[src/rtl/relation_pkg.sv]
// Shared definitions for the relation sequencer: FSM state encoding and the
// default counter width.
package relation_pkg;

  localparam int LEN_W_DEF = 4;

  typedef enum logic [1:0] {
    IDLE   = 2'd0,
    PRIME  = 2'd1,
    RUN    = 2'd2,
    REPORT = 2'd3
  } seq_state_t;

endpackage

[src/rtl/pair_classifier.sv]
// Combinational relation flags between a new sample a and the previous one b.
// Arithmetic is done one bit wider so 7 and 0 are never seen as adjacent.
module pair_classifier (
  input  logic [2:0] a,
  input  logic [2:0] b,
  output logic       gray,
  output logic       ex3,
  output logic       more,
  output logic       less,
  output logic       none
);

  logic [3:0] a_w;
  logic [3:0] b_w;
  logic [3:0] diff;

  always_comb begin
    a_w  = {1'b0, a};
    b_w  = {1'b0, b};
    diff = (a_w >= b_w) ? (a_w - b_w) : (b_w - a_w);
    gray = ($countones(a ^ b) == 1);
    ex3  = (diff == 4'd3);
    more = (a_w == b_w + 4'd1);
    less = (a_w + 4'd1 == b_w);
    none = !(gray || ex3 || more || less);
  end

endmodule

[src/rtl/relation_sequencer.sv]
// Frames a stream of 3-bit samples, classifies each consecutive pair and
// reports per-relation counts once frame_len pairs have been seen.
module relation_sequencer
  import relation_pkg::*;
#(
  parameter int LEN_W = LEN_W_DEF
) (
  input  logic             clk,
  input  logic             rst,
  input  logic             start,
  input  logic [LEN_W-1:0] frame_len,
  input  logic             s_valid,
  output logic             s_ready,
  input  logic [2:0]       s_data,
  output logic             r_valid,
  input  logic             r_ready,
  output logic [LEN_W-1:0] cnt_gray,
  output logic [LEN_W-1:0] cnt_ex3,
  output logic [LEN_W-1:0] cnt_more,
  output logic [LEN_W-1:0] cnt_less,
  output logic [LEN_W-1:0] cnt_none,
  output logic             busy
);

  seq_state_t       state;
  logic [LEN_W-1:0] len_reg;
  logic [LEN_W-1:0] pair_cnt;
  logic [2:0]       prev;
  logic             f_gray, f_ex3, f_more, f_less, f_none;
  logic             beat;

  pair_classifier u_classifier (
    .a    (s_data),
    .b    (prev),
    .gray (f_gray),
    .ex3  (f_ex3),
    .more (f_more),
    .less (f_less),
    .none (f_none)
  );

  assign beat = s_valid && s_ready;

  always_ff @(posedge clk) begin
    if (rst) begin
      state    <= IDLE;
      s_ready  <= 1'b0;
      r_valid  <= 1'b0;
      busy     <= 1'b0;
      len_reg  <= '0;
      pair_cnt <= '0;
      prev     <= '0;
      cnt_gray <= '0;
      cnt_ex3  <= '0;
      cnt_more <= '0;
      cnt_less <= '0;
      cnt_none <= '0;
    end else begin
      case (state)
        IDLE: begin
          if (start && (frame_len != '0)) begin
            len_reg  <= frame_len;
            pair_cnt <= '0;
            cnt_gray <= '0;
            cnt_ex3  <= '0;
            cnt_more <= '0;
            cnt_less <= '0;
            cnt_none <= '0;
            s_ready  <= 1'b1;
            busy     <= 1'b1;
            state    <= PRIME;
          end
        end
        PRIME: begin
          if (beat) begin
            prev  <= s_data;
            state <= RUN;
          end
        end
        RUN: begin
          if (beat) begin
            cnt_gray <= cnt_gray + LEN_W'(f_gray);
            cnt_ex3  <= cnt_ex3  + LEN_W'(f_ex3);
            cnt_more <= cnt_more + LEN_W'(f_more);
            cnt_less <= cnt_less + LEN_W'(f_less);
            cnt_none <= cnt_none + LEN_W'(f_none);
            prev     <= s_data;
            pair_cnt <= pair_cnt + LEN_W'(1);
            // Outputs are registered, so r_valid appears the cycle after the last beat.
            if (LEN_W'(pair_cnt + LEN_W'(1)) == len_reg) begin
              s_ready <= 1'b0;
              r_valid <= 1'b1;
              state   <= REPORT;
            end
          end
        end
        REPORT: begin
          if (r_ready) begin
            r_valid <= 1'b0;
            busy    <= 1'b0;
            state   <= IDLE;
          end
        end
        default: begin
          state   <= IDLE;
          s_ready <= 1'b0;
          r_valid <= 1'b0;
          busy    <= 1'b0;
        end
      endcase
    end
  end

endmodule
[config.mk]
export PLATFORM = ihp-sg13g2
export DESIGN_NAME = relation_sequencer
export DESIGN_NICKNAME = d
export VERILOG_FILES = /design/src/rtl/relation_pkg.sv /design/src/rtl/pair_classifier.sv /design/src/rtl/relation_sequencer.sv
export SDC_FILE = /design/constraint.sdc
export NUM_CORES = 1
export LEC_CHECK = 0
export BUFFER_PORTS_ARGS = -buffer_cell sg13g2_buf_1
export CAP_MARGIN = 30
export CORE_MARGIN = 22
export CORE_UTILIZATION = 55
export CTS_BUF_LIST = sg13g2_buf_8
export CTS_CLUSTER_SIZE = 6
export DETAILED_ROUTE_END_ITERATION = 8
export PLACE_DENSITY = 0.88
export SYNTH_ARGS = -nofsm -noshare
export SYNTH_HDL_FRONTEND = slang
export SYNTH_HIERARCHICAL = 1
export SYNTH_SLANG_ARGS = --single-unit
export TNS_END_PERCENT = 30
[constraint.sdc]
create_clock -name clk -period 2.7 [get_ports clk]
set_input_delay 0 -clock clk [delete_from_list [all_inputs] [get_ports clk]]
set_output_delay 0 -clock clk [all_outputs]
set_load 0.03 [all_outputs]
==> impl_metrics.py, run 1 <==
metrics = {
    "status": {
        "status": "completed",
    },
    "critical_path": {
        "critPathCapture": "cnt_none[3]",
        "timing.critical_path.slowest_stage_cell": "dfrbpq_1",
        "crit_path_launch": "prev[1]",
        "reg2regPathDepth": 9,
        "worstReg2RegEnd": "cnt_none[3]",
        "critical_path.max_stage_delay_ps": 220,
        "crit_buf_inv": 1,
        "crit_chain": "buf_1 -> nor2b_1 -> a21o_1 -> a22oi_1 -> a21oi_1 -> nand3_1 -> a21oi_1 -> nand2_1 -> mux2_1",
        "r2r_setup_slack_ps": 1200,
        "critPathLaunchType": "register",
        "required_time_at_the_worst_slack_endpoint_ps": 2750,
        "crit_fanout": 8,
        "worstReg2RegStart": "prev[1]",
        "critPathTopFamily": "compound AO/OA/AOI/OAI gates",
        "worst_ep_arrival_time_ps": 1550,
        "crit_path_frequent_cell": "a21oi_1",
        "setup.worst_path.end_class": "register",
        "crit_cells": 9,
        "worst-setup-path-type": "reg2reg",
    },
    "finish": {
        "diodes": 0,
        "final_layout_size_suffix_gt1_share_pct": 5.15,
        "filler_cell_count": 367,
        "final_cell_area_um2": 4550,
        "fin_cells": 330,
        "final_net_count": 340,
        "area_delta_synth_final_pct": 16.4,
    },
    "timing": {
        "setup_viol_count_final": 0,
        "final_period_minus_worst_setup_slack_ps": 1500,
        "grt_setup_unrepaired": "no",
        "setup_tns_ps": 0,
        "worstMarginPinSlew_ps": 259,
        "timing.max_slew.rel_slack_pct": 89.7,
        "clk_skew_ps": 1.87,
        "drv_fanout": 0,
        "fin_worst_hold_slack_ps": 10.3,
        "final_hold_viol_count": 0,
        "final-max-slew-violation-count": 0,
        "timing.fmax_mhz": 666,
        "final_min_period_over_clock_period_pct": 55.6,
    },
    "global_route": {
        "antenna_found_initial": 0,
        "largest_net_degree_at_the_start_of_global_routing": 9,
        "wire_length_of_the_first_global_routing_pass_um": 11500,
        "grt_overflow": 0,
        "via_count_of_the_first_global_routing_pass": 1846,
        "all_layer_global_routing_usage_pct": 6.43,
    },
    "detailed_routing": {
        "final_antenna_violating_net_count": 0,
        "dr.pass1.iters": 4,
        "wl_per_cell_um": 21.3,
        "drt_first_iter_violations": 143,
        "route.detailed.vias_per_inst": 5.53,
        "finalWirelength_um": 7040,
        "drc": 0,
        "route.vias.total": 1824,
    },
    "clock_tree": {
        "cts_setup_buffers": 0,
        "number_of_buffers_on_the_longest_clock_path": 2,
        "clock-sinks": 36,
        "hold_buffers": 0,
        "clock_latency_on_the_worst_skew_pair_ps": 170,
        "cts.root.buffer_cell": "buf_8",
        "path_clk_slew_ps": 30,
        "tritoncts": "done",
        "cts_made_buffers": 9,
        "cts_htree_levels": 3,
        "cts_resized": 0,
    },
    "placement": {
        "port_buffers": 34,
        "dpl_cell_area_um2": 4310,
        "dp.cells": 317,
        "dpl.hpwl_um": 5590,
        "gp_congestion": 0.491,
    },
    "synthesis": {
        "netlist_instances": 249,
        "synth.ff_latch_count": 36,
        "synthesis.area_per_instance_um2": 15.7,
        "synthDominantAreaCellType": "dfrbpq_1",
        "seq_area_frac_synth_pct": 45.1,
        "synthTopCellsByArea": "dfrbpq_1 (45%), a21oi_1 (6.3%), xnor2_1 (5.2%), nor2_1 (4.8%), nand2_1 (4.1%)",
        "synth_cell_type_count": 32,
        "yosys_most_used_dff": "dfrbpq_1",
        "synth.yosys.warnings": 4,
        "yosysMostFrequentCell": "dfrbpq_1",
        "yosysTopAreaCellShare_pct": 45.1,
        "most_instantiated_cells_after_synthesis": "dfrbpq_1 (36), a21oi_1 (27), nor2_1 (26)",
        "post_synth_instance_area_um2": 3910,
    },
    "die": {
        "die_width_um": 128,
        "tap_cells": 0,
        "die-area_um2": 16500,
        "start_util_pct": 55.9,
        "die_y_um": 128,
        "core_area_um2": 6990,
        "row_count": 22,
        "num_io_pins": 35,
    },
    "pwr": {
        "static_leakage_nw": 170,
        "power_per_cell_area_nw_per_um2": 270,
        "total_power_mw": 1.23,
        "ir_worst_vdd_v": 0.00494,
    },
    "job": {
        "max_cap_violations": 0,
    },
    "min_path": {
        "hold_path_class": "in2reg",
    },
}
[power breakdown]
part | internal, mW | switching (mW) | total (mW)
clock network | 0.249 | 0.147 | 0.396
logic | 0.0319 | 0.0581 | 0.0900
registers | 0.737 | 0.00655 | 0.744
total | 1.02 | 0.211 | 1.23
[worst register-to-register path, delay by kind of cell, from the launching register on]
family	cells	stage delay [ps]
AOI/OAI and AO/OA	4	450
muxes	1	140
buffers and inverters	1	190
and+or+nand+nor	3	400
DFF	1	220
[layer usage]
metal	routed length, um	GRT usage (%)
Metal2	4030	18.3
Metal3	2630	8.34
Metal4	375	0.442
Metal5	0	0
[kinds of logic after synthesis]
group | count (synthesis) | synth area share [%]
flip-flops | 36 | 45.1
AND/OR/NAND/NOR | 110 | 24.9
other | 1 | 0.186
AO/OA/AOI/OAI | 57 | 14.3
multiplexers | 8 | 3.76
buffers and inverters | 20 | 5.48
XOR/XNOR | 17 | 6.32
[metrics by stage]
stage / setup slack (ps) / util, %
after CTS: 1200 / 65.1
after global routing: 1000 / 65.1
final: 1200 / 65.1
after global placement: 1220 / 61.8
after floorplan: 1480 / -
after detailed placement: 1210 / 61.8
[cell usage in the layout (no fill, tap or decap), types with 7 or more instances in the layout]
master and n:
a22oi_1 8, nand2b_1 12, nand2_1 22, o21ai_1 16, nor2b_1 12, mux2_1 7
nand3_1 10, buf_8 9, buf_1 44, a21oi_1 27, tiehi 36, inv_1 13
xnor2_1 14, dfrbpq_1 36, nor2_1 26
[area by class of cell]
class	count	area, um^2	share of cell area (%)
Tie cell	36	261	5.74
Timing Repair Buffer	44	319	7.02
Clock inverter	4	21.8	0.479
Sequential cell	36	1760	38.8
Inverter	9	49.0	1.08
Multi-Input combinational cell	192	1920	42.2
Clock buffer	9	212	4.67
[worst min-delay path by stage]
stage	from	slack (ps)	cells past startpoint	end
final	frame_len[1]	10	3	len_reg[1]
after global routing	frame_len[1]	10	3	len_reg[1]
after CTS	frame_len[2]	6	3	len_reg[2]
after detailed placement	frame_len[2]	190	3	len_reg[2]
after global placement	frame_len[2]	180	3	len_reg[2]
after floorplan	frame_len[1]	110	2	len_reg[1]
Power figures use the tool's default switching activity.
==> run 2: changes to the inputs <==
- ABC_AREA: default -> 1
- clock period: 2.7 -> 1.53 ns (I/O delays scaled with it)
==> impl_metrics.py, run 2 <==
metrics = {
    "pwr": {
        "power_per_cell_area_nw_per_um2": 543,
        "static_leakage_nw": 142,
        "total_power_mw": 2.42,
        "ir_worst_vdd_v": 0.00370,
    },
    "placement": {
        "port_buffers": 34,
        "dp_slack_ps": 57.3,
        "gp_congestion": 0.509,
        "dpl.hpwl_um": 5090,
    },
    "global_route": {
        "via_count_of_the_first_global_routing_pass": 1793,
        "wire_length_of_the_first_global_routing_pass_um": 10300,
        "largest_net_degree_at_the_start_of_global_routing": 9,
        "antenna_found_initial": 0,
        "all_layer_global_routing_usage_pct": 5.85,
        "grt_overflow": 0,
    },
    "synthesis": {
        "netlist_instances": 260,
        "synth_cell_type_count": 23,
        "synth.ff_latch_count": 36,
        "yosysTopAreaCellShare_pct": 48.4,
        "synthTopCellsByArea": "dfrbpq_1 (48%), nand2_1 (8.6%), a21oi_1 (7.0%), o21ai_1 (5.0%), inv_1 (4.9%)",
        "seq_area_frac_synth_pct": 48.4,
        "synthDominantAreaCellType": "dfrbpq_1",
        "yosysMostFrequentCell": "nand2_1",
        "yosys_most_used_dff": "dfrbpq_1",
        "post_synth_instance_area_um2": 3640,
        "most_instantiated_cells_after_synthesis": "nand2_1 (43), dfrbpq_1 (36), inv_1 (33)",
        "synthesis.area_per_instance_um2": 14.0,
        "synth.yosys.warnings": 4,
    },
    "die": {
        "row_count": 21,
        "die_width_um": 125,
        "die_y_um": 125,
        "tap_cells": 0,
        "core_area_um2": 6440,
        "num_io_pins": 35,
        "die-area_um2": 15700,
        "start_util_pct": 56.6,
    },
    "timing": {
        "drv_fanout": 0,
        "grt_setup_unrepaired": "yes",
        "final_hold_viol_count": 0,
        "setup_viol_count_final": 0,
        "final_min_period_over_clock_period_pct": 94.0,
        "worstMarginPinSlew_ps": 232,
        "timing.fmax_mhz": 695,
        "timing.max_slew.rel_slack_pct": 90.8,
        "clk_skew_ps": 1.94,
        "fin_ws_ps": 91.5,
        "final_period_minus_worst_setup_slack_ps": 1440,
        "final-max-slew-violation-count": 0,
    },
    "detailed_routing": {
        "route.vias.total": 1803,
        "route.detailed.vias_per_inst": 5.14,
        "final_antenna_violating_net_count": 0,
        "finalWirelength_um": 6370,
        "wl_per_cell_um": 18.1,
        "drc": 0,
        "drt_first_iter_violations": 91,
        "dr.pass1.iters": 4,
    },
    "finish": {
        "final_net_count": 361,
        "area_delta_synth_final_pct": 22.7,
        "area.sequential_um2": 1770,
        "finalCoreUtilization_pct": 69.4,
        "final_layout_size_suffix_gt1_share_pct": 10.8,
        "diodes": 0,
        "filler_cell_count": 336,
        "final_cell_mix": "buf_1 (46), nand2_1 (40), inv_1 (37)",
        "most_common_cell_after_layout_fill_and_taps_aside": "buf_1",
        "multi_input_area_um2": 1650,
    },
    "critical_path": {
        "worst-setup-path-type": "reg2reg",
        "required_time_at_the_worst_slack_endpoint_ps": 1580,
        "timing.critical_path.slowest_stage_cell": "dfrbpq_2",
        "worstReg2RegStart": "prev[1]",
        "critical_path.max_stage_delay_ps": 200,
        "crit_chain": "nand2_2 -> inv_1 -> nor2_2 -> inv_1 -> nand2_1 -> a21oi_1 -> nor3_2 -> nor2b_2 -> nand3_1 -> nand2b_2 -> nor2b_2 -> o21ai_1 -> a21oi_1",
        "crit_buf_inv": 2,
        "worst_ep_arrival_time_ps": 1480,
        "critPathLaunchType": "register",
        "worstReg2RegEnd": "cnt_none[3]",
        "reg2regPathDepth": 13,
        "setup.worst_path.end_class": "register",
        "crit_path_launch": "prev[1]",
        "crit_fanout": 7,
        "r2r_setup_slack_ps": 90,
        "critPathTopFamily": "simple AND/OR/NAND/NOR gates",
    },
    "min_path": {
        "hold_path_class": "in2reg",
        "hold_path_end": "len_reg[0]",
        "min_from": "frame_len[0]",
        "holdPathStages": 3,
    },
    "clock_tree": {
        "cts_htree_levels": 3,
        "path_clk_slew_ps": 30,
        "clock_latency_on_the_worst_skew_pair_ps": 170,
        "clock-sinks": 36,
        "hold_buffers": 0,
        "cts_made_buffers": 9,
        "tritoncts": "done",
        "cts.root.buffer_cell": "buf_8",
        "number_of_buffers_on_the_longest_clock_path": 2,
    },
    "status": {
        "status": "completed",
    },
    "job": {
        "max_cap_violations": 0,
    },
}
[run 2: worst max-delay path by stage]
stage,end,depth (start not counted)
6_report,cnt_none[3],13
4_1_cts,cnt_none[3],11
3_5_place_dp,cnt_none[3],11
2_1_floorplan,cnt_none[3],11
5_1_grt,cnt_none[3],13
3_3_place_gp,cnt_ex3[3],12
[run 2: cell families after synthesis]
kind of cell,Yosys count,synth area share (%)
flops,36,48.4
other cells,1,0.199
simple gates,129,30.5
buf+inv,41,6.93
compound gates,48,12.0
xor+xnor,5,1.99
[run 2: tightest hold or removal path: cells and delay by family]
kind	cells	cell delay, ps
buffers and inverters	1	60
and+or+nand+nor	1	50
AOI/OAI and AO/OA	1	40
[run 2: cell type report]
cell class	count	share of cell area, %
Tie cell	36	5.85
Multi-Input combinational cell	182	37.0
Timing Repair Buffer	47	7.68
Clock buffer	9	4.75
Sequential cell	36	39.5
Clock inverter	4	0.487
Inverter	37	4.67
[run 2: through the flow]
stage	setup TNS, ps	std cells	hold WS, ps	instance area (um^2)
2_1_floorplan	0	295	52.7	3900
3_3_place_gp	0	335	192	4170
3_5_place_dp	0	335	202	4170
4_1_cts	0	348	19.5	4410
5_1_grt	-80.0	351	27.5	4470
6_report	0	351	23.5	4470
[run 2: power breakdown]
group	switching [mW]	internal [mW]
combinational	0.220	0.114
clock	0.255	0.439
sequential	0.0327	1.36
[run 2: repair_timing]
action	in CTS	in global routing
endpoints found under the setup margin	0	6
setup buffers	0	3
resized for setup	0	10
[run 2: per-layer routing]
metal / routed length [um] / up-vias / GRT usage, %
Metal5: 0 / - / 0
Metal4: 160 / 0 / 0
Metal3: 2530 / 32 / 8.36
Metal2: 3680 / 762 / 16.0
Metal1: - / 1009 / -
==> run 3: changes to the inputs <==
- PLACE_DENSITY: 0.88 -> 0.8
==> impl_metrics.py, run 3 (synthesized netlist as in run 2, its figures left out) <==
metrics = {
    "timing": {
        "drv_fanout": 0,
        "fin_worst_hold_slack_ps": 20.3,
        "final_hold_viol_count": 0,
        "setup_viol_count_final": 0,
        "fin_ws_ps": 78.8,
        "timing.fmax_mhz": 689,
        "final_period_minus_worst_setup_slack_ps": 1450,
        "final-max-slew-violation-count": 0,
        "final_min_period_over_clock_period_pct": 94.8,
        "clk_skew_ps": 2.72,
        "worstMarginPinSlew_ps": 244,
        "timing.max_slew.rel_slack_pct": 90.3,
        "setup_tns_ps": 0,
        "grt_setup_unrepaired": "yes",
    },
    "global_route": {
        "all_layer_global_routing_usage_pct": 5.83,
        "grt_overflow": 0,
        "wire_length_of_the_first_global_routing_pass_um": 10200,
        "largest_net_degree_at_the_start_of_global_routing": 9,
        "via_count_of_the_first_global_routing_pass": 1778,
        "antenna_found_initial": 0,
    },
    "pwr": {
        "power_per_cell_area_nw_per_um2": 548,
        "total_power_mw": 2.42,
        "power_frac_clock_pct": 28.8,
        "combinational_share_of_power_pct": 13.4,
        "total_switching_power_mw": 0.508,
        "internal-power_mw": 1.91,
        "ir_worst_vdd_v": 0.00459,
        "static_leakage_nw": 140,
        "switching_share_pct": 21.0,
        "seqPwrFrac_pct": 57.8,
    },
    "critical_path": {
        "setup.worst_path.end_class": "register",
        "worst_ep_arrival_time_ps": 1500,
        "crit_path_frequent_cell": "nand3_1",
        "timing.critical_path.slowest_stage_cell": "dfrbpq_2",
        "critPathTopFamily": "simple AND/OR/NAND/NOR gates",
        "required_time_at_the_worst_slack_endpoint_ps": 1570,
        "critPathLaunchType": "register",
        "worst-setup-path-type": "reg2reg",
        "crit_fanout": 5,
        "crit_chain": "xnor2_1 -> nand3_1 -> nand3_1 -> o21ai_1 -> nor3_2 -> nor2b_2 -> nand3_1 -> nand2b_1 -> nor2b_2 -> o21ai_1 -> a21oi_1",
        "critical_path.max_stage_delay_ps": 200,
        "crit_buf_inv": 0,
    },
    "detailed_routing": {
        "wl_per_cell_um": 18.1,
        "final_antenna_violating_net_count": 0,
        "finalWirelength_um": 6230,
        "route.vias.total": 1826,
        "drc": 0,
        "route.detailed.vias_per_inst": 5.29,
        "dr.pass1.iters": 4,
        "drt_first_iter_violations": 120,
    },
    "die": {
        "tap_cells": 0,
        "die-area_um2": 15700,
        "num_io_pins": 35,
        "core_area_um2": 6440,
        "start_util_pct": 56.6,
        "die_y_um": 125,
        "die_width_um": 125,
        "row_count": 21,
    },
    "finish": {
        "final_cell_area_um2": 4420,
        "final_layout_size_suffix_gt1_share_pct": 10.7,
        "finalCoreUtilization_pct": 68.6,
        "area_delta_synth_final_pct": 21.3,
        "final_net_count": 355,
        "most_common_cell_after_layout_fill_and_taps_aside": "nand2_1",
        "fin_cells": 345,
        "final_cell_mix": "nand2_1 (42), buf_1 (41), inv_1 (37)",
        "diodes": 0,
    },
    "clock_tree": {
        "path_clk_slew_ps": 30,
        "cts_made_buffers": 9,
        "cts.root.buffer_cell": "buf_8",
        "number_of_buffers_on_the_longest_clock_path": 2,
        "cts_resized": 0,
        "cts_setup_buffers": 0,
        "cts_htree_levels": 3,
        "tritoncts": "done",
        "clock_latency_on_the_worst_skew_pair_ps": 170,
        "hold_buffers": 0,
        "clock-sinks": 36,
    },
    "placement": {
        "dpl_cell_area_um2": 4150,
        "dp_slack_ps": 52.7,
        "gp_congestion": 0.523,
        "dp.cells": 332,
        "dpl.hpwl_um": 4940,
        "port_buffers": 34,
    },
    "status": {
        "status": "completed",
    },
    "min_path": {
        "hold_path_class": "in2reg",
    },
    "job": {
        "max_cap_violations": 0,
    },
}
run 3: changes by cell type in the layout (fill, tap and decap cells not counted), sizes merged:
cell | previous run | this run
buf | 56 | 50
run 3: cell type report:
class,instances,area [um^2]
clock inverter,4,21.8
multi-input combinational,182,1650
clock buffer,9,212
timing repair buffer,41,298
tie,36,261
sequential,36,1770
fill,356,2020
inverter,37,209
run 3: power by group through the flow:
stage | Combinational [mW] | Sequential (mW) | Clock (mW)
global placement | 0.317 | 1.41 | 0
CTS | 0.324 | 1.40 | 0.709
floorplan | 0.232 | 1.42 | 0
global route | 0.370 | 1.40 | 0.749
finish | 0.325 | 1.40 | 0.697
detailed placement | 0.322 | 1.41 | 0
run 3: path summary, 6_finish.rpt:
check | endpoint | cells past startpoint | from | slack [ps]
setup / recovery | cnt_none[3] | 11 | prev[2] | 80
hold / removal | len_reg[0] | 3 | frame_len[0] | 20
hold reg to reg | cnt_gray[3] | 1 | cnt_gray[3] | 280
setup reg to reg | cnt_none[3] | 11 | prev[2] | 80
run 3: routing by layer:
| metal | vias to the layer above | wire length, um | global-route usage (%) |
|---|---|---|---|
| Metal4 | 2 | 104 | 0 |
| Metal1 | 995 | - | - |
| Metal5 | - | 5 | 0 |
| Metal3 | 35 | 2670 | 8.86 |
| Metal2 | 794 | 3460 | 15.2 |
run 3: tightest hold or removal path, delay by kind of cell:
| kind | cells | cell delay (ps) |
|---|---|---|
| AOI/OAI and AO/OA | 1 | 40 |
| buffers and inverters | 1 | 60 |
| and+or+nand+nor | 1 | 50 |
